## src/rtl/spsram_arb_pkg.sv

```systemverilog
// Shared types for the two-port single-port-SRAM arbiter: FSM states, op codes
// and the per-port request slot. Slot field widths set the arbiter's AW/DW.
package spsram_arb_pkg;

  localparam int SLOT_AW = 14;
  localparam int SLOT_DW = 32;
  localparam logic [31:0] ERR_DATA_DEF = 32'hDEAD_BEEF;

  typedef enum logic {IDLE, WAIT} state_e;
  typedef enum logic {RD, WR} op_e;

  typedef struct packed {
    logic                   valid;
    op_e                    op;
    logic [SLOT_AW-1:0]     addr;
    logic [SLOT_DW/8-1:0]   maskwe;
    logic [SLOT_DW-1:0]     din;
  } slot_t;

endpackage

```

## src/rtl/spsram_arb_slot.sv

```systemverilog
// One request slot: latches a single-cycle request pulse, holds it until the
// arbiter releases it, and flags pulses that arrive while it is still occupied.
module spsram_arb_slot
  import spsram_arb_pkg::*;
(
  input  logic                 HCLK,
  input  logic                 HRESETn,
  input  logic [SLOT_AW-1:0]   i_addr,
  input  logic                 i_we,
  input  logic                 i_re,
  input  logic [SLOT_DW/8-1:0] i_maskwe,
  input  logic [SLOT_DW-1:0]   i_din,
  input  logic                 i_release,
  output slot_t                o_slot,
  output logic                 o_ovf
);

  slot_t r_slot;
  logic  r_ovf;
  logic  w_pulse;
  logic  w_busy;

  assign w_pulse = i_we | i_re;
  // A slot being released this cycle is free for a new capture.
  assign w_busy  = r_slot.valid & ~i_release;

  always_ff @(posedge HCLK or negedge HRESETn) begin
    if (!HRESETn) begin
      r_slot <= '0;
      r_ovf  <= 1'b0;
    end else begin
      r_ovf <= w_pulse & w_busy;
      if (w_pulse && !w_busy) begin
        r_slot.valid  <= 1'b1;
        r_slot.op     <= i_we ? WR : RD;
        r_slot.addr   <= i_addr;
        r_slot.maskwe <= i_maskwe;
        r_slot.din    <= i_din;
      end else if (i_release) begin
        r_slot.valid <= 1'b0;
      end
    end
  end

  assign o_slot = r_slot;
  assign o_ovf  = r_ovf;

endmodule

```

## src/rtl/spsram_arb2.sv

```systemverilog
// Round-robin arbiter sharing one single-port SRAM macro between two masters,
// with completion routing back to the owner and a completion timeout.
module spsram_arb2
  import spsram_arb_pkg::*;
#(
  parameter int            AW          = SLOT_AW,
  parameter int            DW          = SLOT_DW,
  parameter int            TIMEOUT_CYC = 255,
  parameter logic [DW-1:0] ERR_DATA    = DW'(ERR_DATA_DEF)
) (
  input  logic            HCLK,
  input  logic            HRESETn,
  input  logic [AW-1:0]   i_rq_addr       [2],
  input  logic            i_rq_we         [2],
  input  logic            i_rq_re         [2],
  input  logic [DW/8-1:0] i_rq_maskwe     [2],
  input  logic [DW-1:0]   i_rq_din        [2],
  output logic [DW-1:0]   o_rq_dout       [2],
  output logic            o_rq_write_done [2],
  output logic            o_rq_read_valid [2],
  output logic            o_rq_ovf        [2],
  output logic [AW-1:0]   o_mem_addr,
  output logic            o_mem_we,
  output logic            o_mem_re,
  output logic [DW/8-1:0] o_mem_maskwe,
  output logic [DW-1:0]   o_mem_din,
  input  logic [DW-1:0]   i_mem_dout,
  input  logic            i_mem_write_done,
  input  logic            i_mem_read_valid,
  output logic            o_timeout
);

  localparam int CW = (TIMEOUT_CYC > 1) ? $clog2(TIMEOUT_CYC) : 1;

  slot_t           w_slot    [2];
  logic            w_release [2];
  slot_t           w_sel;
  logic            w_grant_any;
  logic            w_grant;
  logic            w_done;
  logic            w_to;
  logic            w_fin;

  state_e          r_state;
  logic            r_last;
  logic            r_owner;
  op_e             r_op;
  logic [CW-1:0]   r_cnt;
  logic [AW-1:0]   r_mem_addr;
  logic            r_mem_we;
  logic            r_mem_re;
  logic [DW/8-1:0] r_mem_maskwe;
  logic [DW-1:0]   r_mem_din;

  genvar g;
  generate
    for (g = 0; g < 2; g++) begin : g_slot
      spsram_arb_slot u_slot (
        .HCLK      (HCLK),
        .HRESETn   (HRESETn),
        .i_addr    (i_rq_addr[g]),
        .i_we      (i_rq_we[g]),
        .i_re      (i_rq_re[g]),
        .i_maskwe  (i_rq_maskwe[g]),
        .i_din     (i_rq_din[g]),
        .i_release (w_release[g]),
        .o_slot    (w_slot[g]),
        .o_ovf     (o_rq_ovf[g])
      );
    end
  endgenerate

  // With both slots pending, the port that did not win last time goes next.
  always_comb begin
    w_grant_any = w_slot[0].valid | w_slot[1].valid;
    if (w_slot[0].valid && w_slot[1].valid) w_grant = ~r_last;
    else                                     w_grant = w_slot[1].valid;
    w_sel = w_slot[w_grant];
  end

  assign w_done    = i_mem_write_done | i_mem_read_valid;
  assign w_to      = (TIMEOUT_CYC != 0) && (r_cnt == CW'(TIMEOUT_CYC - 1)) && !w_done;
  assign w_fin     = (r_state == WAIT) && (w_done || w_to);
  assign o_timeout = (r_state == WAIT) && w_to;

  always_comb begin
    for (int i = 0; i < 2; i++) begin
      w_release[i]       = w_fin && (r_owner == i[0]);
      o_rq_write_done[i] = w_release[i] && (r_op == WR);
      o_rq_read_valid[i] = w_release[i] && (r_op == RD);
      o_rq_dout[i]       = '0;
      if (w_release[i]) begin
        if (w_done)          o_rq_dout[i] = i_mem_dout;
        else if (r_op == RD) o_rq_dout[i] = ERR_DATA;
      end
    end
  end

  always_ff @(posedge HCLK or negedge HRESETn) begin
    if (!HRESETn) begin
      r_state      <= IDLE;
      r_last       <= 1'b1;
      r_owner      <= 1'b0;
      r_op         <= RD;
      r_cnt        <= '0;
      r_mem_addr   <= '0;
      r_mem_we     <= 1'b0;
      r_mem_re     <= 1'b0;
      r_mem_maskwe <= '0;
      r_mem_din    <= '0;
    end else begin
      case (r_state)
        IDLE: begin
          if (w_grant_any) begin
            r_state      <= WAIT;
            r_owner      <= w_grant;
            r_last       <= w_grant;
            r_op         <= w_sel.op;
            r_cnt        <= '0;
            r_mem_addr   <= w_sel.addr;
            r_mem_we     <= (w_sel.op == WR);
            r_mem_re     <= (w_sel.op == RD);
            r_mem_maskwe <= w_sel.maskwe;
            r_mem_din    <= w_sel.din;
          end
        end
        WAIT: begin
          // Strobe lasts only the first WAIT cycle; address/data hold until done.
          r_mem_we <= 1'b0;
          r_mem_re <= 1'b0;
          if (w_done || w_to) begin
            r_state      <= IDLE;
            r_mem_addr   <= '0;
            r_mem_maskwe <= '0;
            r_mem_din    <= '0;
          end else begin
            r_cnt <= r_cnt + CW'(1);
          end
        end
      endcase
    end
  end

  assign o_mem_addr   = r_mem_addr;
  assign o_mem_we     = r_mem_we;
  assign o_mem_re     = r_mem_re;
  assign o_mem_maskwe = r_mem_maskwe;
  assign o_mem_din    = r_mem_din;

endmodule

```

## config.mk

```make
export PLATFORM = ihp-sg13g2
export DESIGN_NAME = spsram_arb2
export DESIGN_NICKNAME = d
export VERILOG_FILES = /design/src/rtl/spsram_arb_pkg.sv /design/src/rtl/spsram_arb_slot.sv /design/src/rtl/spsram_arb2.sv
export SDC_FILE = /design/constraint.sdc
export NUM_CORES = 1
export LEC_CHECK = 0
export BUFFER_PORTS_ARGS = -buffer_cell sg13g2_buf_1
export CORE_ASPECT_RATIO = 1.75
export CORE_MARGIN = 22
export CORE_UTILIZATION = 53
export DETAILED_ROUTE_END_ITERATION = 8
export PLACE_DENSITY = 0.83
export RECOVER_POWER = 50
export SLEW_MARGIN = 10
export SYNTH_ARGS = -nofsm -noshare
export SYNTH_HDL_FRONTEND = slang
export SYNTH_SLANG_ARGS = --single-unit
```

## constraint.sdc

```tcl
create_clock -name HCLK -period 1.4 [get_ports HCLK]
set_input_delay 0.14 -clock HCLK [delete_from_list [all_inputs] [get_ports HCLK]]
set_output_delay 0.14 -clock HCLK [all_outputs]
set_load 0.02 [all_outputs]
```

==> results of run 1 <==
## area by class of cell
class / instances / area, um^2 / area share (%)
Sequential cell: 170 / 8341 / 37.56
Multi-Input combinational cell: 499 / 6334 / 28.52
Timing Repair Buffer: 541 / 5937 / 26.73
Clock buffer: 49 / 1504 / 6.773
Clock inverter: 10 / 54.43 / 0.2451
Inverter: 7 / 38.10 / 0.1716
## tightest hold or removal path: cells and delay by family
kind	cells	cell delay, ps
buffers and inverters	1	60
and+or+nand+nor	2	120
## sequential cells by signal, indices dropped and copies added, names as in the netlist
name,flops
o_mem_maskwe,4
r_last,1
o_mem_din,32
r_owner,1
r_op,1
g_slot.u_slot.o_slot,104
r_cnt,8
o_mem_we,1
r_state,1
o_mem_re,1
g_slot.u_slot.o_ovf,2
o_mem_addr,14
## layer usage
layer   share of wire, %  track usage [%]  vias to the layer above
Metal1                 -                -                     3833
Metal2                53            33.42                     3919
Metal3                39            16.27                      512
Metal4               8.2           0.8407                        2
Metal5            0.0044                0                        -
## metrics by stage
stage / instances / setup WS (ps) / util [%] / cell area (um^2)
after floorplan: 751 / 151.6 / - / 15360
after global placement: 1082 / 8.872 / 62.17 / 17770
after detailed placement: 1082 / -8.960 / 62.17 / 17770
after CTS: 1249 / -178.9 / 75.41 / 21560
after global routing: 1276 / -359.1 / 77.70 / 22210
final: 1276 / -267.9 / 77.70 / 22210
## repair_timing
| item | 4_1_cts | 5_1_grt |
|---|---|---|
| resized for setup | 128 | 67 |
| pin swaps | 32 | 11 |
| setup buffers | 8 | 27 |
| hold buffers | 100 | 2 |
| setup endpoints to repair | 77 | 197 |
| endpoints found under the hold margin | 100 | 2 |
## how the worst min path moves through the flow
stage	start	end	slack, ps	cells past startpoint
2_1_floorplan	HRESETn	g_slot[0].u_slot.o_ovf$_DFF_PN0_	240	0
3_3_place_gp	o_mem_re$_DFFE_PN0P_	o_mem_re$_DFFE_PN0P_	270	2
3_5_place_dp	o_mem_re$_DFFE_PN0P_	o_mem_re$_DFFE_PN0P_	280	2
4_1_cts	i_rq_maskwe[4]	g_slot[0].u_slot.o_slot[32]$_DFFE_PN0P_	0.8	2
5_1_grt	i_rq_re[1]	g_slot[0].u_slot.o_slot[51]$_DFFE_PN0P_	30	3
6_report	i_rq_re[1]	g_slot[0].u_slot.o_slot[51]$_DFFE_PN0P_	20	3
## placed cells by master, fill, tap and decap left out, drive strengths merged
cell         count
nand2b           5
nand3b           1
nor2b            5
dlygate4sd3    102
buf            488
o21ai           67
mux2           153
xor2             2
a21o             5
or4              1
a21oi           54
xnor2            1
nor3            51
a221oi           2
and2             6
or2              4
nor2            61
nand2           15
nand4            2
dfrbpq         170
and3             1
a22oi            3
nor4             2
or3              4
inv             17
nand3           54
## cells by family after synthesis
family | Yosys count | share of synthesized area (%)
AO/OA/AOI/OAI | 131 | 7.962
XOR/XNOR | 3 | 0.2835
flip-flops | 170 | 54.22
multiplexers | 153 | 18.07
buffers and inverters | 82 | 5.718
AND/OR/NAND/NOR | 212 | 13.74
## power by group through the flow
stage | Sequential [mW] | Clock [mW] | Combinational (mW)
global placement | 10.3 | 0 | 4.84
CTS | 10.3 | 5.00 | 5.47
finish | 10.4 | 5.01 | 6.08
detailed placement | 10.4 | 0 | 4.98
global route | 10.6 | 5.24 | 6.46
floorplan | 10.5 | 0 | 3.23
==> impl_metrics.json, run 1 <==
{
  "drive_gt1_share_pct": 21.47,
  "r2r-end": "g_slot[0].u_slot.o_slot[10]$_DFFE_PN0P_",
  "dr_total_vias": 8266,
  "critical_path.slowest_cell": "nor4_2",
  "total_power_mw": 21.51,
  "pwr-share-comb_pct": 28.2,
  "dp_hpwl_um": 28850,
  "path_buf_inv": 3,
  "vias_per_cell": 6.478,
  "synth_most_common_cell": "dfrbpq_1",
  "p_sw_mw": 5.520,
  "cp_num_cells": 7,
  "setup_violations": 74,
  "cts_tree": "done",
  "numCtsBuffers": 49,
  "yosysUniqueCellTypes": 32,
  "maxSlewHeadroom_pct": 90.16,
  "clkLatencyLatePin_ps": 370,
  "synth_top_cell_by_area": "dfrbpq_1",
  "drv_fanout": 1,
  "critical_path.cell_chain": "nand2b_2 > nor4_2 > o21ai_1 > buf_8 > buf_16 > nor3_2 > buf_2",
  "taps": 0,
  "synth_seq_cells": 170,
  "whs_ps": 24.66,
  "cts.sink_count": 170,
  "synth_top_area_share_pct": 54.22,
  "syn-instance-count": 751,
  "drtIter0Drc": 719,
  "diodes": 0,
  "violations": "max-fanout violations, negative setup slack",
  "ant_nets": 0,
  "dieArea_mm2": 0.04649,
  "start_util_pct": 53.74,
  "grt.total_usage_pct": 12.17,
  "leakage_nw": 642.8,
  "p_int_mw": 15.99,
  "rsz0062_at_grt": "true",
  "period_minus_slack_ps": 1668,
  "start_kind": "register",
  "setup_slack_ps": -267.9,
  "portBuffers": 262,
  "cts-root-buf": "buf_8",
  "end_kind": "primary output",
  "status": "complete, but fails checks",
  "cpLargestDelayFamily": "simple AND/OR/NAND/NOR gates",
  "grt_pass1_wl_um": 62200,
  "place.gp.congestion": 0.5584,
  "setup-tns-final_ps": -12990,
  "max_freq_mhz": 599.6,
  "pwr-share-clk_pct": 23.3,
  "clock_skew_ps": 6.759,
  "finalMaxSlewViolations": 0,
  "drc": 0,
  "ys_seq_area_share_pct": 54.22,
  "die_w_um": 172.7,
  "hp-class": "input port to register",
  "first_pass_iters": 5,
  "ys.warnings.count": 1,
  "clkTransAtPathRegs_ps": 30,
  "p_per_area_mw_per_mm2": 968.6,
  "seqPwrFrac_pct": 48.4,
  "hold_viol": 0,
  "drt-metal2-wl_um": 24140,
  "required_ps": 1260,
  "route.metal4.wl_um": 3724,
  "area_delta_synth_final_pct": 44.60,
  "worstMarginPinSlew_ps": 246.6,
  "worst_ep_arrival_time_ps": 1530,
  "worstSetupEndpoint": "o_rq_dout[58]",
  "synth_nets": 891,
  "r2r_start": "r_cnt[0]$_DFFE_PN0P_",
  "totalWireLength_um": 45570,
  "syn-cell-area_mm2": 0.01536,
  "antenna_found_initial": 0,
  "p_sw_share_pct": 25.66,
  "startpoint": "r_cnt[0]$_DFFE_PN0P_",
  "grt_overflow": 0,
  "clockBufferDepth": 3,
  "crit_fanout": 8,
  "maxCapViolCount": 0,
  "ios": 263,
  "synth_flop_cell": "dfrbpq_1",
  "criticalPathCategory": "register to primary output",
  "wl_metal3_um": 17700,
  "grt_pass1_vias": 7799,
  "ir_worst_vdd_mv": 17.72,
  "yosys-top-cells-count": "dfrbpq_1 (170), mux2_1 (153), o21ai_1 (67), nor2_1 (61)",
  "htree_levels": 5,
  "cp_slowest_stage_delay_ps": 210,
  "die-height_um": 269.2,
  "wl_per_cell_um": 35.71,
  "row_count": 59,
  "grt_max_degree": 17,
  "ys_top_cells_by_area": "dfrbpq_1 (54%), mux2_1 (18%), nor3_2 (4.0%)",
  "finalCritPeriodShare_pct": 119.1,
  "layout.nets": 1408,
  "fillers": 978,
  "core_area_mm2": 0.02858,
  "syn_area_per_cell_um2": 20.45,
  "r2r_cells": 10,
  "worst-r2r-setup-slack_ps": -30
}
Note: power is estimated with default switching activity, not from simulation.
==> inputs of run 2 (changes only) <==
Settings changed: CORE_UTILIZATION 53 to 35, PLACE_DENSITY 0.83 to 0.59.
Clock period 1.4 ns to 1.7 ns, I/O delays scaled along.
==> run 2 against run 1 <==
Net effect:
- the flow finishes with violations (max-fanout violations)
- die area rose by 40%
- critical path type unchanged
- sequential cell count did not move
- clock power fell by 18%
- largest power group unchanged
- core utilization down 29 points
- sequential share of layout area grew 1.4 points
- non-clock buffer count shrank 24
- worst setup slack gained 320 ps
- via count down 12%
- routed wire length decreased by 14%
- sequential power decreased by 18%
- global-route usage down 4.3 points
==> impl_metrics.json, run 2 (same netlist as run 1, synthesis figures left out) <==
{
  "status": "complete, but fails checks",
  "violations": "max-fanout violations",
  "setup_slack_ps": 47.39,
  "fillers": 2404,
  "worstMarginPinSlew_ps": 309.5,
  "r2r_cells": 7,
  "drt-metal2-wl_um": 20210,
  "required_ps": 1530,
  "final_area_mm2": 0.02141,
  "dr_total_vias": 7282,
  "dp_hpwl_um": 30310,
  "clock_skew_ps": 10.05,
  "cts.sink_count": 170,
  "layout.nets": 1384,
  "finalCritPeriodShare_pct": 97.21,
  "leakage_nw": 1572,
  "highest_layer": "Metal4",
  "end_kind": "primary output",
  "ant_nets": 0,
  "hold-path-cell-count": 2,
  "period_minus_slack_ps": 1653,
  "wl_per_cell_um": 31.46,
  "cts_tree": "done",
  "crit_fanout": 8,
  "numCtsBuffers": 49,
  "rsz0062_at_grt": "true",
  "totalWireLength_um": 39380,
  "cp_slowest_stage_delay_ps": 190,
  "antenna_found_initial": 0,
  "hold_viol": 0,
  "die_w_um": 202.4,
  "ir_worst_vdd_mv": 6.536,
  "drtIter0Drc": 330,
  "maxSlewHeadroom_pct": 87.66,
  "r2r-end": "o_mem_addr[12]$_DFFE_PN0P_",
  "cpLargestDelayFamily": "simple AND/OR/NAND/NOR gates",
  "dp.cells": 1079,
  "grt_pass1_vias": 7708,
  "finalMaxSlewViolations": 0,
  "path_buf_inv": 3,
  "place_area_mm2": 0.01764,
  "setup-tns-final_ps": 0,
  "start_kind": "register",
  "diodes": 0,
  "vias_per_cell": 5.816,
  "clockBufferDepth": 3,
  "dieArea_mm2": 0.06498,
  "drv_fanout": 1,
  "taps": 0,
  "cts-root-buf": "buf_8",
  "mostFrequentLayoutCells": "buf_1 (309), dfrbpq_1 (167), mux2_1 (153), dlygate4sd3_1 (101), buf_2 (82)",
  "grt_overflow": 0,
  "hp-class": "input port to register",
  "r2r_start": "r_cnt[7]$_DFFE_PN0P_",
  "fin_cells": 1252,
  "htree_levels": 5,
  "grt.total_usage_pct": 7.908,
  "p_per_area_mw_per_mm2": 799.2,
  "row_count": 73,
  "largest_reg_flops": 104,
  "dp_slack_ps": 4.955,
  "wl_metal3_um": 18570,
  "whs_endpoint": "g_slot[1].u_slot.o_slot[36]$_DFFE_PN0P_",
  "worst_ep_arrival_time_ps": 1480,
  "grt_max_degree": 17,
  "route.metal4.wl_um": 598,
  "criticalPathCategory": "register to primary output",
  "min_from": "i_rq_addr[0]",
  "ios": 263,
  "worst-r2r-setup-slack_ps": 210,
  "portBuffers": 262,
  "final_common_cell": "buf_1",
  "total_power_mw": 17.11,
  "max_freq_mhz": 605.1,
  "clkLatencyLatePin_ps": 380,
  "first_pass_iters": 4,
  "critical_path.slowest_cell": "dfrbpq_2",
  "place.gp.congestion": 0.6188,
  "grt_pass1_wl_um": 57540,
  "core_area_mm2": 0.04358,
  "die-height_um": 321.1,
  "whs_ps": 8.422,
  "drc": 0,
  "setup_violations": 0,
  "start_util_pct": 35.25,
  "maxCapViolCount": 0,
  "final_util_pct": 49.13,
  "critical_path.cell_chain": "nand3_1 > nor4_2 > o21ai_1 > buf_8 > buf_16 > nor3_2 > buf_2",
  "drive_gt1_share_pct": 16.93,
  "clkTransAtPathRegs_ps": 30,
  "area_delta_synth_final_pct": 39.39
}
==> run 2: cell type report <==
class                      count  area (um^2)  share of cell area, %
clock buffer                  49         1504                  7.026
clock inverter                10        54.43                 0.2543
inverter                       7        38.10                 0.1780
multi-input combinational    499         6229                  29.10
sequential                   170         8334                  38.93
timing repair buffer         517         5249                  24.52
==> run 2: what timing repair did <==
item                       in CTS  in global routing
hold buffers                   93                  8
hold endpoints to repair       93                  8
setup buffers                   8                  5
pin swaps                       5                 16
resized for setup              26                 94
setup endpoints to repair      68                 76
==> run 2: routing by layer <==
layer / GRT usage (%) / up-vias
Metal5: 0 / -
Metal4: 0 / 0
Metal2: 19.34 / 3391
Metal1: - / 3796
Metal3: 12.99 / 95
==> run 2: worst max-delay path by stage <==
stage | start | endpoint | cells after the start
after CTS | r_cnt[4]$_DFFE_PN0P_ | o_rq_dout[24] | 7
after floorplan | r_cnt[0]$_DFFE_PN0P_ | o_rq_dout[0] | 7
final | r_cnt[2]$_DFFE_PN0P_ | o_rq_dout[19] | 7
after global routing | r_cnt[2]$_DFFE_PN0P_ | o_rq_dout[14] | 7
after detailed placement | i_rq_we[0] | g_slot[1].u_slot.o_slot[3]$_DFFE_PN0P_ | 7
after global placement | i_rq_we[0] | g_slot[1].u_slot.o_slot[9]$_DFFE_PN0P_ | 7
==> run 2: worst register-to-register path: stages (launching register included) <==
cell and delay [ps]:
dfrbpq_1 200, nand2b_1 100, buf_1 110, buf_1 120, or4_1 230, nand3_1 130
buf_1 270, mux2_1 220
==> run 2: power by group <==
| part | internal, mW | switching, mW | total [mW] |
|---|---|---|---|
| combinational | 2.29 | 2.18 | 4.47 |
| clock | 2.81 | 1.31 | 4.12 |
| sequential | 7.85 | 0.664 | 8.52 |
| total | 13.0 | 4.16 | 17.1 |
